==> src/rtl/inst_encoder_pkg.sv <==
// Shared miniRV encoder definitions: symbolic op codes, RV32I opcode/funct
// constants and per-format instruction packing helpers.
package inst_encoder_pkg;

    typedef enum logic [4:0] {
        OP_ADD  = 5'd0,  OP_SUB  = 5'd1,  OP_AND  = 5'd2,  OP_OR   = 5'd3,
        OP_XOR  = 5'd4,  OP_SLL  = 5'd5,  OP_SRL  = 5'd6,  OP_SRA  = 5'd7,
        OP_ADDI = 5'd8,  OP_ANDI = 5'd9,  OP_ORI  = 5'd10, OP_XORI = 5'd11,
        OP_SLLI = 5'd12, OP_SRLI = 5'd13, OP_SRAI = 5'd14, OP_LW   = 5'd15,
        OP_SW   = 5'd16, OP_BEQ  = 5'd17, OP_BNE  = 5'd18, OP_BLT  = 5'd19,
        OP_BGE  = 5'd20, OP_LUI  = 5'd21, OP_JAL  = 5'd22, OP_JALR = 5'd23
    } op_e;

    localparam logic [6:0] OPC_R    = 7'b0110011;
    localparam logic [6:0] OPC_I    = 7'b0010011;
    localparam logic [6:0] OPC_LW   = 7'b0000011;
    localparam logic [6:0] OPC_S    = 7'b0100011;
    localparam logic [6:0] OPC_B    = 7'b1100011;
    localparam logic [6:0] OPC_LUI  = 7'b0110111;
    localparam logic [6:0] OPC_JAL  = 7'b1101111;
    localparam logic [6:0] OPC_JALR = 7'b1100111;

    localparam logic [2:0] F3_ADD  = 3'b000;
    localparam logic [2:0] F3_SLL  = 3'b001;
    localparam logic [2:0] F3_XOR  = 3'b100;
    localparam logic [2:0] F3_SR   = 3'b101;
    localparam logic [2:0] F3_OR   = 3'b110;
    localparam logic [2:0] F3_AND  = 3'b111;
    localparam logic [2:0] F3_W    = 3'b010;
    localparam logic [2:0] F3_BEQ  = 3'b000;
    localparam logic [2:0] F3_BNE  = 3'b001;
    localparam logic [2:0] F3_BLT  = 3'b100;
    localparam logic [2:0] F3_BGE  = 3'b101;
    localparam logic [2:0] F3_JALR = 3'b000;

    localparam logic [6:0] F7_BASE = 7'h00;
    localparam logic [6:0] F7_ALT  = 7'h20;

    function automatic logic [31:0] enc_r(input logic [6:0] f7, input logic [4:0] rs2,
                                          input logic [4:0] rs1, input logic [2:0] f3,
                                          input logic [4:0] rd);
        return {f7, rs2, rs1, f3, rd, OPC_R};
    endfunction

    // Shift-immediates reuse this by passing {funct7, shamt} as imm12.
    function automatic logic [31:0] enc_i(input logic [11:0] imm12, input logic [4:0] rs1,
                                          input logic [2:0] f3, input logic [4:0] rd,
                                          input logic [6:0] opc);
        return {imm12, rs1, f3, rd, opc};
    endfunction

    function automatic logic [31:0] enc_s(input logic [11:0] imm12, input logic [4:0] rs2,
                                          input logic [4:0] rs1, input logic [2:0] f3);
        return {imm12[11:5], rs2, rs1, f3, imm12[4:0], OPC_S};
    endfunction

    // off holds byte-offset bits [12:1]; bit 0 of the offset is never encoded.
    function automatic logic [31:0] enc_b(input logic [11:0] off, input logic [4:0] rs2,
                                          input logic [4:0] rs1, input logic [2:0] f3);
        return {off[11], off[9:4], rs2, rs1, f3, off[3:0], off[10], OPC_B};
    endfunction

    function automatic logic [31:0] enc_u(input logic [19:0] imm20, input logic [4:0] rd);
        return {imm20, rd, OPC_LUI};
    endfunction

    // off holds byte-offset bits [20:1].
    function automatic logic [31:0] enc_j(input logic [19:0] off, input logic [4:0] rd);
        return {off[19], off[9:0], off[10], off[18:11], rd, OPC_JAL};
    endfunction

endpackage

==> src/rtl/inst_encoder_if.sv <==
// Request and IROM write-port bundle between a program builder and the encoder.
interface inst_encoder_if #(
    parameter int ADDR_W = 14
) ();
    logic              in_valid;
    logic              in_ready;
    logic [4:0]        in_op;
    logic [4:0]        in_rd;
    logic [4:0]        in_rs1;
    logic [4:0]        in_rs2;
    logic [31:0]       in_imm;
    logic              wr_en;
    logic [ADDR_W-1:0] wr_addr;
    logic [31:0]       wr_data;
    logic              mem_ready;

    modport master (
        output in_valid, in_op, in_rd, in_rs1, in_rs2, in_imm, mem_ready,
        input  in_ready, wr_en, wr_addr, wr_data
    );

    modport slave (
        input  in_valid, in_op, in_rd, in_rs1, in_rs2, in_imm, mem_ready,
        output in_ready, wr_en, wr_addr, wr_data
    );
endinterface

==> src/rtl/inst_encoder_sync_fifo.sv <==
// Single-clock FIFO with occupancy count; head reads as zero while empty.
module sync_fifo #(
    parameter int DEPTH = 4,
    parameter int WIDTH = 32
) (
    input  logic                   clk,
    input  logic                   rst_n,
    input  logic                   i_push,
    input  logic [WIDTH-1:0]       i_din,
    input  logic                   i_pop,
    output logic [WIDTH-1:0]       o_dout,
    output logic                   o_full,
    output logic                   o_empty,
    output logic [$clog2(DEPTH):0] o_count
);
    localparam int PW = $clog2(DEPTH);
    localparam int CW = PW + 1;

    logic [WIDTH-1:0] r_mem [DEPTH];
    logic [PW-1:0]    r_wr_ptr;
    logic [PW-1:0]    r_rd_ptr;
    logic [CW-1:0]    r_count;
    logic             w_push;
    logic             w_pop;

    assign o_full  = (r_count == CW'(DEPTH));
    assign o_empty = (r_count == '0);
    assign o_count = r_count;
    assign w_push  = i_push & ~o_full;
    assign w_pop   = i_pop & ~o_empty;
    assign o_dout  = o_empty ? '0 : r_mem[r_rd_ptr];

    always_ff @(posedge clk or negedge rst_n) begin
        if (!rst_n) begin
            r_wr_ptr <= '0;
            r_rd_ptr <= '0;
            r_count  <= '0;
        end else begin
            if (w_push) r_wr_ptr <= r_wr_ptr + PW'(1);
            if (w_pop)  r_rd_ptr <= r_rd_ptr + PW'(1);
            case ({w_push, w_pop})
                2'b10:   r_count <= r_count + CW'(1);
                2'b01:   r_count <= r_count - CW'(1);
                default: r_count <= r_count;
            endcase
        end
    end

    // Storage carries no reset: stale entries are unreachable once pointers clear.
    always_ff @(posedge clk) begin
        if (w_push) r_mem[r_wr_ptr] <= i_din;
    end

endmodule

==> src/rtl/inst_encoder.sv <==
// Encodes symbolic miniRV requests into RV32I words, buffers them and streams
// them into IROM at consecutive word addresses starting from base_addr.
module inst_encoder
    import inst_encoder_pkg::*;
#(
    parameter int DEPTH  = 4,
    parameter int ADDR_W = 14
) (
    input  logic                   clk,
    input  logic                   rst_n,
    input  logic                   start,
    input  logic [ADDR_W-1:0]      base_addr,
    inst_encoder_if.slave          bus,
    output logic [$clog2(DEPTH):0] level,
    output logic                   err,
    output logic [7:0]             err_cnt,
    output logic                   wrapped
);
    logic [31:0]            w_word;
    logic                   w_legal;
    logic                   w_accept;
    logic                   w_push;
    logic                   w_pop;
    logic                   w_full;
    logic                   w_empty;
    logic [31:0]            w_head;
    logic [$clog2(DEPTH):0] w_count;
    logic                   w_start_ok;
    logic                   w_illegal;

    logic [ADDR_W-1:0]      r_addr;
    logic                   r_wrapped;
    logic                   r_err;
    logic [7:0]             r_err_cnt;

    function automatic logic [7:0] sat_inc(input logic [7:0] v);
        return (v == 8'hFF) ? v : v + 8'd1;
    endfunction

    always_comb begin
        w_word  = '0;
        w_legal = 1'b1;
        case (bus.in_op)
            OP_ADD:  w_word = enc_r(F7_BASE, bus.in_rs2, bus.in_rs1, F3_ADD, bus.in_rd);
            OP_SUB:  w_word = enc_r(F7_ALT,  bus.in_rs2, bus.in_rs1, F3_ADD, bus.in_rd);
            OP_AND:  w_word = enc_r(F7_BASE, bus.in_rs2, bus.in_rs1, F3_AND, bus.in_rd);
            OP_OR:   w_word = enc_r(F7_BASE, bus.in_rs2, bus.in_rs1, F3_OR,  bus.in_rd);
            OP_XOR:  w_word = enc_r(F7_BASE, bus.in_rs2, bus.in_rs1, F3_XOR, bus.in_rd);
            OP_SLL:  w_word = enc_r(F7_BASE, bus.in_rs2, bus.in_rs1, F3_SLL, bus.in_rd);
            OP_SRL:  w_word = enc_r(F7_BASE, bus.in_rs2, bus.in_rs1, F3_SR,  bus.in_rd);
            OP_SRA:  w_word = enc_r(F7_ALT,  bus.in_rs2, bus.in_rs1, F3_SR,  bus.in_rd);
            OP_ADDI: w_word = enc_i(bus.in_imm[11:0], bus.in_rs1, F3_ADD, bus.in_rd, OPC_I);
            OP_ANDI: w_word = enc_i(bus.in_imm[11:0], bus.in_rs1, F3_AND, bus.in_rd, OPC_I);
            OP_ORI:  w_word = enc_i(bus.in_imm[11:0], bus.in_rs1, F3_OR,  bus.in_rd, OPC_I);
            OP_XORI: w_word = enc_i(bus.in_imm[11:0], bus.in_rs1, F3_XOR, bus.in_rd, OPC_I);
            OP_SLLI: w_word = enc_i({F7_BASE, bus.in_imm[4:0]}, bus.in_rs1, F3_SLL, bus.in_rd, OPC_I);
            OP_SRLI: w_word = enc_i({F7_BASE, bus.in_imm[4:0]}, bus.in_rs1, F3_SR,  bus.in_rd, OPC_I);
            OP_SRAI: w_word = enc_i({F7_ALT,  bus.in_imm[4:0]}, bus.in_rs1, F3_SR,  bus.in_rd, OPC_I);
            OP_LW:   w_word = enc_i(bus.in_imm[11:0], bus.in_rs1, F3_W, bus.in_rd, OPC_LW);
            OP_SW:   w_word = enc_s(bus.in_imm[11:0], bus.in_rs2, bus.in_rs1, F3_W);
            OP_BEQ:  w_word = enc_b(bus.in_imm[12:1], bus.in_rs2, bus.in_rs1, F3_BEQ);
            OP_BNE:  w_word = enc_b(bus.in_imm[12:1], bus.in_rs2, bus.in_rs1, F3_BNE);
            OP_BLT:  w_word = enc_b(bus.in_imm[12:1], bus.in_rs2, bus.in_rs1, F3_BLT);
            OP_BGE:  w_word = enc_b(bus.in_imm[12:1], bus.in_rs2, bus.in_rs1, F3_BGE);
            OP_LUI:  w_word = enc_u(bus.in_imm[31:12], bus.in_rd);
            OP_JAL:  w_word = enc_j(bus.in_imm[20:1], bus.in_rd);
            OP_JALR: w_word = enc_i(bus.in_imm[11:0], bus.in_rs1, F3_JALR, bus.in_rd, OPC_JALR);
            default: w_legal = 1'b0;
        endcase
    end

    // Illegal ops are still handshaken so a bad request never stalls the stream.
    assign w_accept   = bus.in_valid & bus.in_ready;
    assign w_push     = w_accept & w_legal;
    assign w_illegal  = w_accept & ~w_legal;
    assign w_pop      = bus.wr_en & bus.mem_ready;
    assign w_start_ok = start & (w_count == '0);

    sync_fifo #(
        .DEPTH (DEPTH),
        .WIDTH (32)
    ) u_fifo (
        .clk     (clk),
        .rst_n   (rst_n),
        .i_push  (w_push),
        .i_din   (w_word),
        .i_pop   (w_pop),
        .o_dout  (w_head),
        .o_full  (w_full),
        .o_empty (w_empty),
        .o_count (w_count)
    );

    assign bus.in_ready = ~w_full;
    assign bus.wr_en    = ~w_empty;
    assign bus.wr_data  = w_head;
    assign bus.wr_addr  = r_addr;
    assign level        = w_count;
    assign err          = r_err;
    assign err_cnt      = r_err_cnt;
    assign wrapped      = r_wrapped;

    // A honoured start implies an empty FIFO, so it never races a pop.
    always_ff @(posedge clk or negedge rst_n) begin
        if (!rst_n) begin
            r_addr    <= '0;
            r_wrapped <= 1'b0;
        end else if (w_start_ok) begin
            r_addr    <= base_addr;
            r_wrapped <= 1'b0;
        end else if (w_pop) begin
            r_addr <= r_addr + ADDR_W'(1);
            if (r_addr == '1) r_wrapped <= 1'b1;
        end
    end

    always_ff @(posedge clk or negedge rst_n) begin
        if (!rst_n) begin
            r_err     <= 1'b0;
            r_err_cnt <= '0;
        end else begin
            r_err <= w_illegal;
            if (w_start_ok)
                r_err_cnt <= w_illegal ? 8'd1 : 8'd0;
            else if (w_illegal)
                r_err_cnt <= sat_inc(r_err_cnt);
        end
    end

endmodule

==> src/flat_wrapper.sv <==
// flat-port wrapper written by rule: the top's interface ports become plain ports
module inst_encoder_flat import inst_encoder_pkg::*;
#(
    parameter int DEPTH  = 4,
    parameter int ADDR_W = 14
)
  (clk, rst_n, start, base_addr, level, err, err_cnt, wrapped, bus_in_valid, bus_in_op, bus_in_rd, bus_in_rs1, bus_in_rs2, bus_in_imm, bus_mem_ready, bus_in_ready, bus_wr_en, bus_wr_addr, bus_wr_data);
  inst_encoder_if #(.ADDR_W(ADDR_W)) bus_i ();
  input  logic clk;
  input  logic rst_n;
  input  logic start;
  input  logic [ADDR_W-1:0] base_addr;
  output logic [$clog2(DEPTH):0] level;
  output logic err;
  output logic [7:0] err_cnt;
  output logic wrapped;
  input wire logic [$bits(bus_i.in_valid)-1:0] bus_in_valid;
  input wire logic [$bits(bus_i.in_op)-1:0] bus_in_op;
  input wire logic [$bits(bus_i.in_rd)-1:0] bus_in_rd;
  input wire logic [$bits(bus_i.in_rs1)-1:0] bus_in_rs1;
  input wire logic [$bits(bus_i.in_rs2)-1:0] bus_in_rs2;
  input wire logic [$bits(bus_i.in_imm)-1:0] bus_in_imm;
  input wire logic [$bits(bus_i.mem_ready)-1:0] bus_mem_ready;
  output wire logic [$bits(bus_i.in_ready)-1:0] bus_in_ready;
  output wire logic [$bits(bus_i.wr_en)-1:0] bus_wr_en;
  output wire logic [$bits(bus_i.wr_addr)-1:0] bus_wr_addr;
  output wire logic [$bits(bus_i.wr_data)-1:0] bus_wr_data;
  assign bus_i.in_valid = bus_in_valid;
  assign bus_i.in_op = bus_in_op;
  assign bus_i.in_rd = bus_in_rd;
  assign bus_i.in_rs1 = bus_in_rs1;
  assign bus_i.in_rs2 = bus_in_rs2;
  assign bus_i.in_imm = bus_in_imm;
  assign bus_i.mem_ready = bus_mem_ready;
  assign bus_in_ready = bus_i.in_ready;
  assign bus_wr_en = bus_i.wr_en;
  assign bus_wr_addr = bus_i.wr_addr;
  assign bus_wr_data = bus_i.wr_data;
  inst_encoder #(.DEPTH(DEPTH), .ADDR_W(ADDR_W)) u_core (.clk(clk), .rst_n(rst_n), .start(start), .base_addr(base_addr), .bus(bus_i), .level(level), .err(err), .err_cnt(err_cnt), .wrapped(wrapped));
endmodule
==> config.mk <==
export PLATFORM = ihp-sg13g2
export DESIGN_NAME = inst_encoder_flat
export DESIGN_NICKNAME = d
export VERILOG_FILES = /design/src/rtl/inst_encoder_pkg.sv /design/src/rtl/inst_encoder_if.sv /design/src/rtl/inst_encoder_sync_fifo.sv /design/src/rtl/inst_encoder.sv /design/src/flat_wrapper.sv
export SDC_FILE = /design/constraint.sdc
export NUM_CORES = 1
export LEC_CHECK = 0
export ABC_AREA = 0
export BUFFER_PORTS_ARGS = -buffer_cell sg13g2_buf_2
export CAP_MARGIN = 25
export CORE_ASPECT_RATIO = 1.25
export CORE_MARGIN = 20
export CORE_UTILIZATION = 35
export CTS_CLUSTER_DIAMETER = 120
export CTS_CLUSTER_SIZE = 6
export DETAILED_ROUTE_END_ITERATION = 16
export MAX_ROUTING_LAYER = Metal4
export PLACE_DENSITY = 0.63
export SLEW_MARGIN = 10
export SYNTH_ARGS = -nofsm -noshare
export SYNTH_HDL_FRONTEND = slang
export SYNTH_HIERARCHICAL = 1
export SYNTH_SLANG_ARGS = --single-unit
==> constraint.sdc <==
create_clock -name clk -period 2.9 [get_ports clk]
set_input_delay 0.29 -clock clk [delete_from_list [all_inputs] [get_ports clk]]
set_output_delay 0.29 -clock clk [all_outputs]
set_load 0.02 [all_outputs]
==> flow_summary_export.csv, run 1 <==
group,metric,value,unit
sta,clock_skew,0.01218,ns
clock_tree,cts-root-buf,"buf_8",
placement,portBuffers,131,
clock_tree,path_clk_slew,0.03,ns
global_route,antenna_found_initial,0,
clock_tree,cts.sinks,159,
route,drt_iter0_markers,221,
sta,tns,0,ns
clock_tree,insertion_delay,0.37,ns
clock_tree,post_cts.repair.setup_buffers,0,
global_route,first_global_vias,6562,
yosys,syn-cell-area,15180,sq um
sta,slew_viol_final,0,
status,status,"complete, but fails checks",
sta,fmax,481.8,MHz
route,vias,6016,
cells_and_area,fin_nets,1095,
min_path,min_path_type,"in2reg",
global_route,grt_first_pass_wirelength,46.89,mm
route,post_drt_via_cell_ratio,5.881,
placement,place_inst,973,
power_and_ir_drop,power.density,532.7,nW/um^2
power_and_ir_drop,switching_share,24.10,%
worst_setup_path,crit_fanout,8,
power_and_ir_drop,power_frac_comb,29.3,%
worst_setup_path,crit_arrival,2.32,ns
power_and_ir_drop,p_clk_share,23.8,%
route,first_pass_iters,5,
worst_setup_path,regToRegSetupSlack,0.82,ns
sta,final_hold_viol_count,0,
yosys,synth_top_cell_by_area,"dfrbpq_1",
placement,hpwl,24.18,mm
min_path,whs_path_depth,3,
worst_setup_path,path_class,"reg2reg",
sta,maxSlewHeadroom,81.98,%
yosys,netlist_top_cells_count,"dfrbpq_1, mux2_1, o21ai_1, nor2b_1, nand2_1",
clock_tree,ctsHoldBuffers,0,
min_path,min_from,"base_addr[9]",
power_and_ir_drop,power.switching,2.395,mW
yosys,ys_seq_elements,159,
clock_tree,cts.htree.levels,5,
route,post_drt_wl_per_cell,30.22,microns
clock_tree,postCtsResizedCells,0,
die,die_area,61720,sq um
yosys,ys_top_cells_by_area,"dfrbpq_1, mux2_1, mux4_1",
global_route,gr-total-overflow,0,
status,failed_checks,"fanout limit",
die,die_x,226.2,microns
sta,min_period,2.075,ns
clock_tree,cts_buffers,49,
yosys,synth_ff_type,"dfrbpq_1",
die,pin_count,132,
cells_and_area,antennaDiodeCount,0,
cells_and_area,drive_gt1_share,19.35,%
sta,rsz0062_at_grt,"no",
global_route,grt_max_degree,17,
cells_and_area,final_util,44.27,%
yosys,syn_area_per_cell,21.65,sq um
cells_and_area,stdcell_count,1023,
yosys,synth_warnings,5,
sta,worst_pin_slew,0.4518,ns
sta,setup_viol,0,
yosys,synth_top_area_share,51.33,%
clock_tree,cts_buffer_depth,3,
worst_setup_path,rr_endpoint,"u_core/u_fifo/r_mem[1][31]",
worst_setup_path,cp-endpoint,"u_core/u_fifo/r_mem[1][31]",
route,drc,0,
worst_setup_path,critPathRequiredTime,3.14,ns
sta,period_share,71.56,%
global_route,grtUsageTotal,9.375,%
route,antenna_left,0,
yosys,synth_most_common_cell,"dfrbpq_1",
power_and_ir_drop,p_seq_share,47.0,%
worst_setup_path,rr_worst_depth,9,
worst_setup_path,r2r_start,"u_core/u_fifo/o_count[0]",
die,core,42130,sq um
worst_setup_path,crit_start,"u_core/u_fifo/o_count[0]",
cells_and_area,area_growth,22.90,%
placement,place.gp.congestion,0.6656,
cells_and_area,fillCellCount,2491,
power_and_ir_drop,peakVddDrop,5.526,mV
yosys,yosysSeqAreaShare,51.33,%
die,row_count,60,
power_and_ir_drop,power_leakage,1583,nW
power_and_ir_drop,internal_power,7.539,mW
worst_setup_path,worst_setup_path_end_kind,"register",
run,cap_violations,0,
clock_tree,cts_tree,"done",
yosys,synth.distinct_cells,42,
die,start_util,36.02,%
worst_setup_path,critPathLaunchType,"register",
die,well_tap_count,0,
yosys,synthCells,701,
die,fp.dieH,272.8,microns
sta,fanout_violations,1,
route,wirelength,30.92,mm
## state kept, by name (all words and copies together), names as in the netlist
register,count
u_core/u_fifo/r_mem,128
u_core/bus.wr_addr,14
u_core/err_cnt,8
u_core/u_fifo/o_count,3
u_core/u_fifo/r_rd_ptr,2
u_core/u_fifo/r_wr_ptr,2
u_core/err,1
u_core/wrapped,1
## power by group through the flow
stage,Clock (mW),Combinational [mW],Sequential [mW]
global route,2.50,3.15,4.76
finish,2.36,2.91,4.67
floorplan,0,2.18,4.61
CTS,2.39,2.97,4.68
detailed placement,0,2.95,4.71
global placement,0,2.93,4.69
## cell families after synthesis
logic type / count (synthesis) / share of synthesized area [%]
simple gates: 200 / 12.52
flops: 159 / 51.33
buf+inv: 68 / 4.711
compound gates: 95 / 6.238
mux: 163 / 23.72
xor+xnor: 15 / 1.435
other cells: 1 / 0.04783
## critical path, stage by stage (launching register included)
cell	delay, ns
dfrbpq_1	0.23
nor2_2	0.06
and2_2	0.12
nand2b_1	0.16
nor2b_1	0.26
nand2_1	0.10
a21oi_1	0.14
nor2b_1	0.35
buf_1	0.31
mux2_1	0.22
## per-stage QoR
step	hold WS, ns	setup slack [ns]	power, mW	area (sq um)
floorplan	0.2949	1.161	6.790	16100
global placement	0.2901	0.8397	7.623	17140
detailed placement	0.2913	0.7789	7.656	17140
CTS	0.05370	0.7832	10.05	18650
global route	0.05767	0.5606	10.42	18650
finish	0.07845	0.8246	9.935	18650
## routing by layer
metal / routed length (microns) / share of wire, % / track usage [%] / vias to the layer above
Metal1: - / - / - / 3191
Metal2: 15650 / 51 / 16.27 / 2735
Metal3: 14490 / 47 / 11.29 / 90
Metal4: 774 / 2.5 / 0 / 0
Metal5: 0 / 0 / - / -
## how the worst min path moves through the flow
stage | to
global placement | u_core/wrapped
floorplan | u_core/u_fifo/r_wr_ptr[1]
detailed placement | u_core/wrapped
global route | u_core/bus.wr_addr[8]
CTS | u_core/bus.wr_addr[9]
finish | u_core/bus.wr_addr[9]
## layout make-up
class / count / area [sq um] / share of cell area, %
clock buffer: 49 / 1504 / 8.065
clock inverter: 1 / 5.443 / 0.02919
inverter: 20 / 114.3 / 0.6129
multi-input combinational: 473 / 6664 / 35.73
sequential: 159 / 7789 / 41.76
tie: 128 / 929.0 / 4.981
timing repair buffer: 193 / 1644 / 8.814
## cell usage in the layout (no fill, tap or decap), types with 5 or more instances in the layout
master,count
a21o_1,13
a21oi_1,23
a22oi_1,12
and2_1,16
and3_1,5
buf_1,59
buf_16,16
buf_2,134
buf_8,33
dfrbpq_1,159
inv_1,20
mux2_1,129
mux4_1,32
nand2_1,38
nand2b_1,15
nand3_1,19
nand3b_1,9
nand4_1,6
nor2_1,11
nor2b_1,41
nor3_1,9
o21ai_1,44
or2_1,7
tiehi,128
xnor2_1,9
xor2_1,6
No activity file was read; power rests on OpenSTA's default activity.
==> run 2: changes to the inputs <==
--- a/config.mk
+++ b/config.mk
@@ -15,7 +15,7 @@
 export CTS_CLUSTER_SIZE = 6
 export DETAILED_ROUTE_END_ITERATION = 16
 export MAX_ROUTING_LAYER = Metal4
-export PLACE_DENSITY = 0.63
+export PLACE_DENSITY = 0.65
 export SLEW_MARGIN = 10
 export SYNTH_ARGS = -nofsm -noshare
 export SYNTH_HDL_FRONTEND = slang
==> constraint.sdc (replaced) <==
create_clock -name clk -period 1.85 [get_ports clk]
set_input_delay 0.185 -clock clk [delete_from_list [all_inputs] [get_ports clk]]
set_output_delay 0.185 -clock clk [all_outputs]
set_load 0.02 [all_outputs]
==> run 2 against run 1 <==
Net effect:
- the run still ends with fanout limit unresolved
- utilization grew 0.99 points
- sequential power increased by 57%
- clock skew is 0.00059 ns lower
- combinational power grew 59%
- clock-buffer cell count stayed put
- hold slack worse by 0.043 ns
- global-route usage fell by 0.094 points
- cell area grew 2.2%
- total power increased by 58%
- via count increased by 1.2%
- sequential share of layout area is 0.91 points lower
==> flow_summary_export.csv, run 2 (synthesized netlist as in run 1, its figures left out) <==
group,metric,value,unit
global_route,antenna_found_initial,0,
clock_tree,cts-root-buf,"buf_8",
cells_and_area,drive_gt1_share,20.84,%
status,failed_checks,"fanout limit",
cells_and_area,antennaDiodeCount,0,
cells_and_area,layout_common_cells,"dfrbpq_1, buf_2, mux2_1",
cells_and_area,fillCellCount,2447,
worst_setup_path,critPathLaunchType,"register",
worst_setup_path,crit_fanout,8,
cells_and_area,fin_nets,1123,
power_and_ir_drop,peakVddDrop,12.01,mV
global_route,grtUsageTotal,9.282,%
sta,period_share,92.16,%
die,well_tap_count,0,
clock_tree,insertion_delay,0.38,ns
sta,setup_ws,0.1450,ns
sta,min_period,1.705,ns
sta,clock_skew,0.01159,ns
status,status,"complete, but fails checks",
route,post_drt_via_cell_ratio,5.793,
route,wirelength,30.77,mm
cells_and_area,largest_register_ff_count,128,
clock_tree,cts.htree.levels,5,
placement,portBuffers,131,
placement,dpl_worst_slack,0.1807,ns
sta,tns,0,ns
clock_tree,path_clk_slew,0.03,ns
min_path,min_path_type,"in2reg",
cells_and_area,largest-register,"u_core/u_fifo/r_mem",
global_route,grt_max_degree,17,
die,pin_count,132,
sta,worst_pin_slew,0.4228,ns
power_and_ir_drop,power_leakage,1567,nW
sta,rsz0062_at_grt,"no",
global_route,grt_first_pass_wirelength,47.16,mm
power_and_ir_drop,power.density,821.8,nW/um^2
die,die_area,61720,sq um
worst_setup_path,critPathRequiredTime,1.66,ns
die,core,42130,sq um
sta,final_hold_viol_count,0,
global_route,gr-total-overflow,0,
route,vias,6088,
cells_and_area,layout_commonest_cell,"dfrbpq_1",
global_route,first_global_vias,6720,
route,drt_iter0_markers,233,
sta,fmax,586.5,MHz
cells_and_area,stdcell_count,1051,
clock_tree,cts.sinks,159,
route,antenna_left,0,
route,drc,0,
clock_tree,post_cts.repair.setup_buffers,0,
clock_tree,cts_tree,"done",
route,first_pass_iters,4,
worst_setup_path,path_class,"reg2out",
die,fp.dieH,272.8,microns
placement,place_inst,989,
sta,slew_viol_final,0,
clock_tree,cts_buffers,49,
worst_setup_path,worst_setup_path_end_kind,"output port",
sta,fanout_violations,1,
die,start_util,36.02,%
run,cap_violations,0,
die,die_x,226.2,microns
sta,setup_viol,0,
placement,hpwl,23.93,mm
clock_tree,cts_buffer_depth,3,
route,post_drt_wl_per_cell,29.27,microns
cells_and_area,area_growth,25.63,%
sta,maxSlewHeadroom,83.14,%
worst_setup_path,crit_arrival,1.52,ns
placement,place.gp.congestion,0.6806,
die,row_count,60,
[run 2: changes by cell type in the layout (fill, tap and decap cells not counted), sizes merged]
cell	before	now
dlygate4sd3	0	12
buf	242	258
[run 2: power by group]
| group | total, mW | switching (mW) | internal [mW] |
|---|---|---|---|
| logic | 4.62 | 1.98 | 2.64 |
| clock network | 3.72 | 1.15 | 2.56 |
| registers | 7.33 | 0.624 | 6.70 |
[run 2: metrics by stage]
step	hold WS, ns	util [%]	power (mW)	instance area, sq um
3_5_place_dp	0.2999	41.14	12.02	17330
3_3_place_gp	0.2894	41.14	11.98	17330
4_1_cts	0.007208	45.19	15.82	19040
2_1_floorplan	0.2806	-	10.64	16100
5_1_grt	0.01370	45.25	16.41	19070
6_report	0.03551	45.25	15.67	19070
[run 2: path summary, 6_finish.rpt]
path / endpoint / start / slack [ns] / depth (start not counted)
max: bus_wr_data[21] / u_core/u_fifo/r_rd_ptr[0] / 0.15 / 5
min: u_core/bus.wr_addr[12] / base_addr[12] / 0.04 / 3
max reg2reg: u_core/u_fifo/r_mem[0][16] / u_core/u_fifo/o_count[0] / 0.19 / 10
min reg2reg: u_core/wrapped / u_core/wrapped / 0.30 / 2
max in group asynchronous: u_core/bus.wr_addr[9] / rst_n / 1.31 / 3
min in group asynchronous: u_core/err_cnt[5] / rst_n / 0.06 / 1
[run 2: cell type report]
class	count	area, sq um	area share (%)
sequential	159	7789	40.85
inverter	20	114.3	0.5995
timing repair buffer	221	2050	10.75
tie	128	929.0	4.872
clock inverter	1	5.443	0.02855
clock buffer	49	1504	7.889
multi-input combinational	473	6673	35.00
[run 2: critical path, cell delays in order (launching register included)]
cell	delay, ns
dfrbpq_1	0.30
buf_8	0.16
buf_1	0.20
mux4_1	0.30
nor2b_1	0.08
buf_2	0.10
[run 2: metal layers]
layer   share of wire [%]  vias up  wire length, microns  GRT usage, %
Metal4                2.1        0                   650             0
Metal5                  0        -                     0             -
Metal2                 50     2770                 15350         15.85
Metal1                  -     3249                     -             -
Metal3                 48       69                 14760         11.37
[run 2: what timing repair did]
item | in CTS | in global routing
hold buffers | 12 | 0
setup endpoints to repair | 0 | 33
hold endpoints to repair | 12 | 0
gates resized for setup | 0 | 8
==> run 3: changes to the inputs <==
--- a/config.mk
+++ b/config.mk
@@ -15,7 +15,7 @@
 export CTS_CLUSTER_SIZE = 6
 export DETAILED_ROUTE_END_ITERATION = 16
 export MAX_ROUTING_LAYER = Metal4
-export PLACE_DENSITY = 0.65
+export PLACE_DENSITY = 0.63
 export SLEW_MARGIN = 10
 export SYNTH_ARGS = -nofsm -noshare
 export SYNTH_HDL_FRONTEND = slang
==> constraint.sdc (replaced) <==
create_clock -name clk -period 2.05 [get_ports clk]
set_input_delay 0.205 -clock clk [delete_from_list [all_inputs] [get_ports clk]]
set_output_delay 0.205 -clock clk [all_outputs]
set_load 0.02 [all_outputs]
==> run 3 against run 2 <==
Net effect:
- combinational power shrank 9.5%
- utilization down 0.23 points
- routed wire length up 2.7%
- critical path depth is 5 higher
- clock skew decreased by 0.0080 ns
- final cell count shrank 0.67%
- register-to-register slack about the same
- the run still ends with fanout limit unresolved
- flip-flop and latch count is the same
- critical path type is now reg2reg
- sequential share of layout area rose by 0.21 points
- die area is the same
- hold slack better by 0.00095 ns
- clock power is 9.4% lower
==> flow_summary_export.csv, run 3 (synthesized netlist as in run 1, its figures left out) <==
group,metric,value,unit
worst_setup_path,crit_arrival,2.10,ns
worst_setup_path,r2r_start,"u_core/u_fifo/o_count[0]",
global_route,first_global_vias,6583,
clock_tree,cts.sinks,159,
worst_setup_path,path_class,"reg2reg",
min_path,whs_path_depth,3,
sta,period_share,90.24,%
power_and_ir_drop,p_clk_share,23.8,%
route,drt-metal2-wl,16.37,mm
die,die_x,226.2,microns
worst_setup_path,worst_setup_path_end_kind,"register",
sta,slew_viol_final,0,
worst_setup_path,crit_buf_inv,2,
cells_and_area,area_growth,25.00,%
global_route,grt.metal3_usage,11.10,%
route,dr_wl_metal3,14.36,mm
global_route,metal4_usage,0,%
power_and_ir_drop,p_seq_share,46.7,%
sta,fanout_violations,1,
min_path,min_path_type,"in2reg",
die,fp.dieH,272.8,microns
route,first_pass_iters,4,
route,drt_iter0_markers,252,
global_route,antenna_found_initial,0,
clock_tree,cts.htree.levels,5,
worst_setup_path,crit_path_frequent_cell,"nor2b_1",
power_and_ir_drop,switching_share,24.26,%
global_route,grt_max_degree,17,
route,post_drt_wl_per_cell,30.25,microns
cells_and_area,fin_nets,1116,
min_path,min_from,"base_addr[13]",
cells_and_area,largest_register_ff_count,128,
route,wirelength,31.59,mm
clock_tree,cts_buffers,49,
worst_setup_path,regToRegSetupSlack,0.20,ns
worst_setup_path,crit_fanout,8,
run,cap_violations,0,
worst_setup_path,max_stage_delay,0.25,ns
cells_and_area,antennaDiodeCount,0,
sta,min_period,1.850,ns
placement,hpwl,24.22,mm
worst_setup_path,critPathLaunchType,"register",
global_route,grtUsageTotal,9.556,%
die,pin_count,132,
sta,whs,0.03647,ns
sta,tns,0,ns
die,core,42130,sq um
cells_and_area,layout_commonest_cell,"dfrbpq_1",
global_route,grt_busiest_layer,"Metal2",
worst_setup_path,cpMaxStageDelayCell,"dfrbpq_1",
clock_tree,cts-root-buf,"buf_8",
cells_and_area,layout_common_cells,"dfrbpq_1, buf_2, mux2_1",
cells_and_area,drive_gt1_share,19.64,%
placement,place.gp.congestion,0.6698,
status,failed_checks,"fanout limit",
die,row_count,60,
sta,worst_pin_slew,0.4373,ns
worst_setup_path,cp.depth,10,
global_route,grt_first_pass_wirelength,47.76,mm
worst_setup_path,rr_worst_depth,10,
worst_setup_path,rr_endpoint,"u_core/u_fifo/r_mem[1][5]",
route,dr_wl_metal4,849,microns
cells_and_area,stdcell_count,1044,
worst_setup_path,path_delay_family,"simple AND/OR/NAND/NOR gates",
route,post_drt_via_cell_ratio,5.910,
sta,maxSlewHeadroom,82.56,%
die,start_util,36.02,%
worst_setup_path,path_cells,"nor2_2, and2_2, nand2b_1, nor2b_1, nand2_1, a21oi_1, nor2b_1, buf_8, buf_1, mux2_1",
global_route,gr-total-overflow,0,
route,drc,0,
power_and_ir_drop,power_frac_comb,29.5,%
power_and_ir_drop,power_leakage,1571,nW
placement,portBuffers,131,
clock_tree,cts_tree,"done",
cells_and_area,largest-register,"u_core/u_fifo/r_mem",
power_and_ir_drop,power.density,746.0,nW/um^2
clock_tree,cts_buffer_depth,3,
die,well_tap_count,0,
power_and_ir_drop,peakVddDrop,13.08,mV
placement,place_inst,982,
status,status,"complete, but fails checks",
worst_setup_path,critPathRequiredTime,2.30,ns
global_route,use_metal2,17.11,%
sta,fmax,540.6,MHz
sta,setup_viol,0,
route,antenna_left,0,
route,vias,6170,
clock_tree,insertion_delay,0.37,ns
power_and_ir_drop,power.switching,3.434,mW
power_and_ir_drop,power,14.15,mW
sta,clock_skew,0.003607,ns
clock_tree,path_clk_slew,0.03,ns
sta,final_hold_viol_count,0,
power_and_ir_drop,internal_power,10.72,mW
die,die_area,61720,sq um
min_path,min_to,"u_core/bus.wr_addr[13]",
sta,rsz0062_at_grt,"no",
run 3: cell types whose count changed in the layout (fill, tap and decap cells not counted), sizes merged:
| cell | previous run | this run |
|---|---|---|
| buf | 258 | 251 |
run 3: worst max-delay path by stage:
stage                                         from                          to  slack (ns)
after floorplan           u_core/u_fifo/o_count[0]   u_core/u_fifo/r_mem[0][0]        0.31
after global placement    u_core/u_fifo/o_count[0]  u_core/u_fifo/r_mem[1][11]        0.26
after detailed placement  u_core/u_fifo/o_count[0]  u_core/u_fifo/r_mem[1][10]        0.19
after CTS                 u_core/u_fifo/o_count[0]             bus_wr_data[24]        0.11
after global routing      u_core/u_fifo/o_count[0]  u_core/u_fifo/r_mem[3][17]       0.005
final                     u_core/u_fifo/o_count[0]   u_core/u_fifo/r_mem[1][5]        0.20
run 3: layout make-up:
class | instances | area, sq um
clock buffers | 49 | 1504
clock inverters | 1 | 5.443
fillers | 2485 | 23160
inverters | 20 | 114.3
multi-input cells | 473 | 6672
flip-flops and latches | 159 | 7789
tie cells | 128 | 929.0
repair buffers | 214 | 1956
run 3: timing repair:
item / CTS / global route
hold endpoints to repair: 12 / 0
gates resized for setup: 0 / 1
setup endpoints to repair: 0 / 4
setup buffers: 0 / 0
hold buffers: 12 / 0
run 3: through the flow:
step / setup slack [ns] / cell area, sq um / util, %
finish: 0.2002 / 18970 / 45.03
global placement: 0.2568 / 17260 / 40.96
global route: 0.005068 / 18970 / 45.03
CTS: 0.1126 / 18960 / 45.01
floorplan: 0.3106 / 16100 / -
detailed placement: 0.1945 / 17260 / 40.96
run 3: power groups by stage:
stage                     Clock, mW  Combinational [mW]  Sequential (mW)
after global routing           3.55                4.53             6.73
after CTS                      3.42                4.26             6.62
after global placement            0                4.20             6.63
after floorplan                   0                3.08             6.53
final                          3.37                4.18             6.61
after detailed placement          0                4.23             6.65
run 3: tightest hold or removal path, cell delays in order:
cell and delay, ns:
buf_2 0.05, a21oi_1 0.05, nand3_1 0.04
run 3: routing by layer:
metal	vias up	part of all wire [%]
Metal3	109	45
Metal2	2834	52
Metal4	0	2.7
Metal1	3227	-
Metal5	-	0
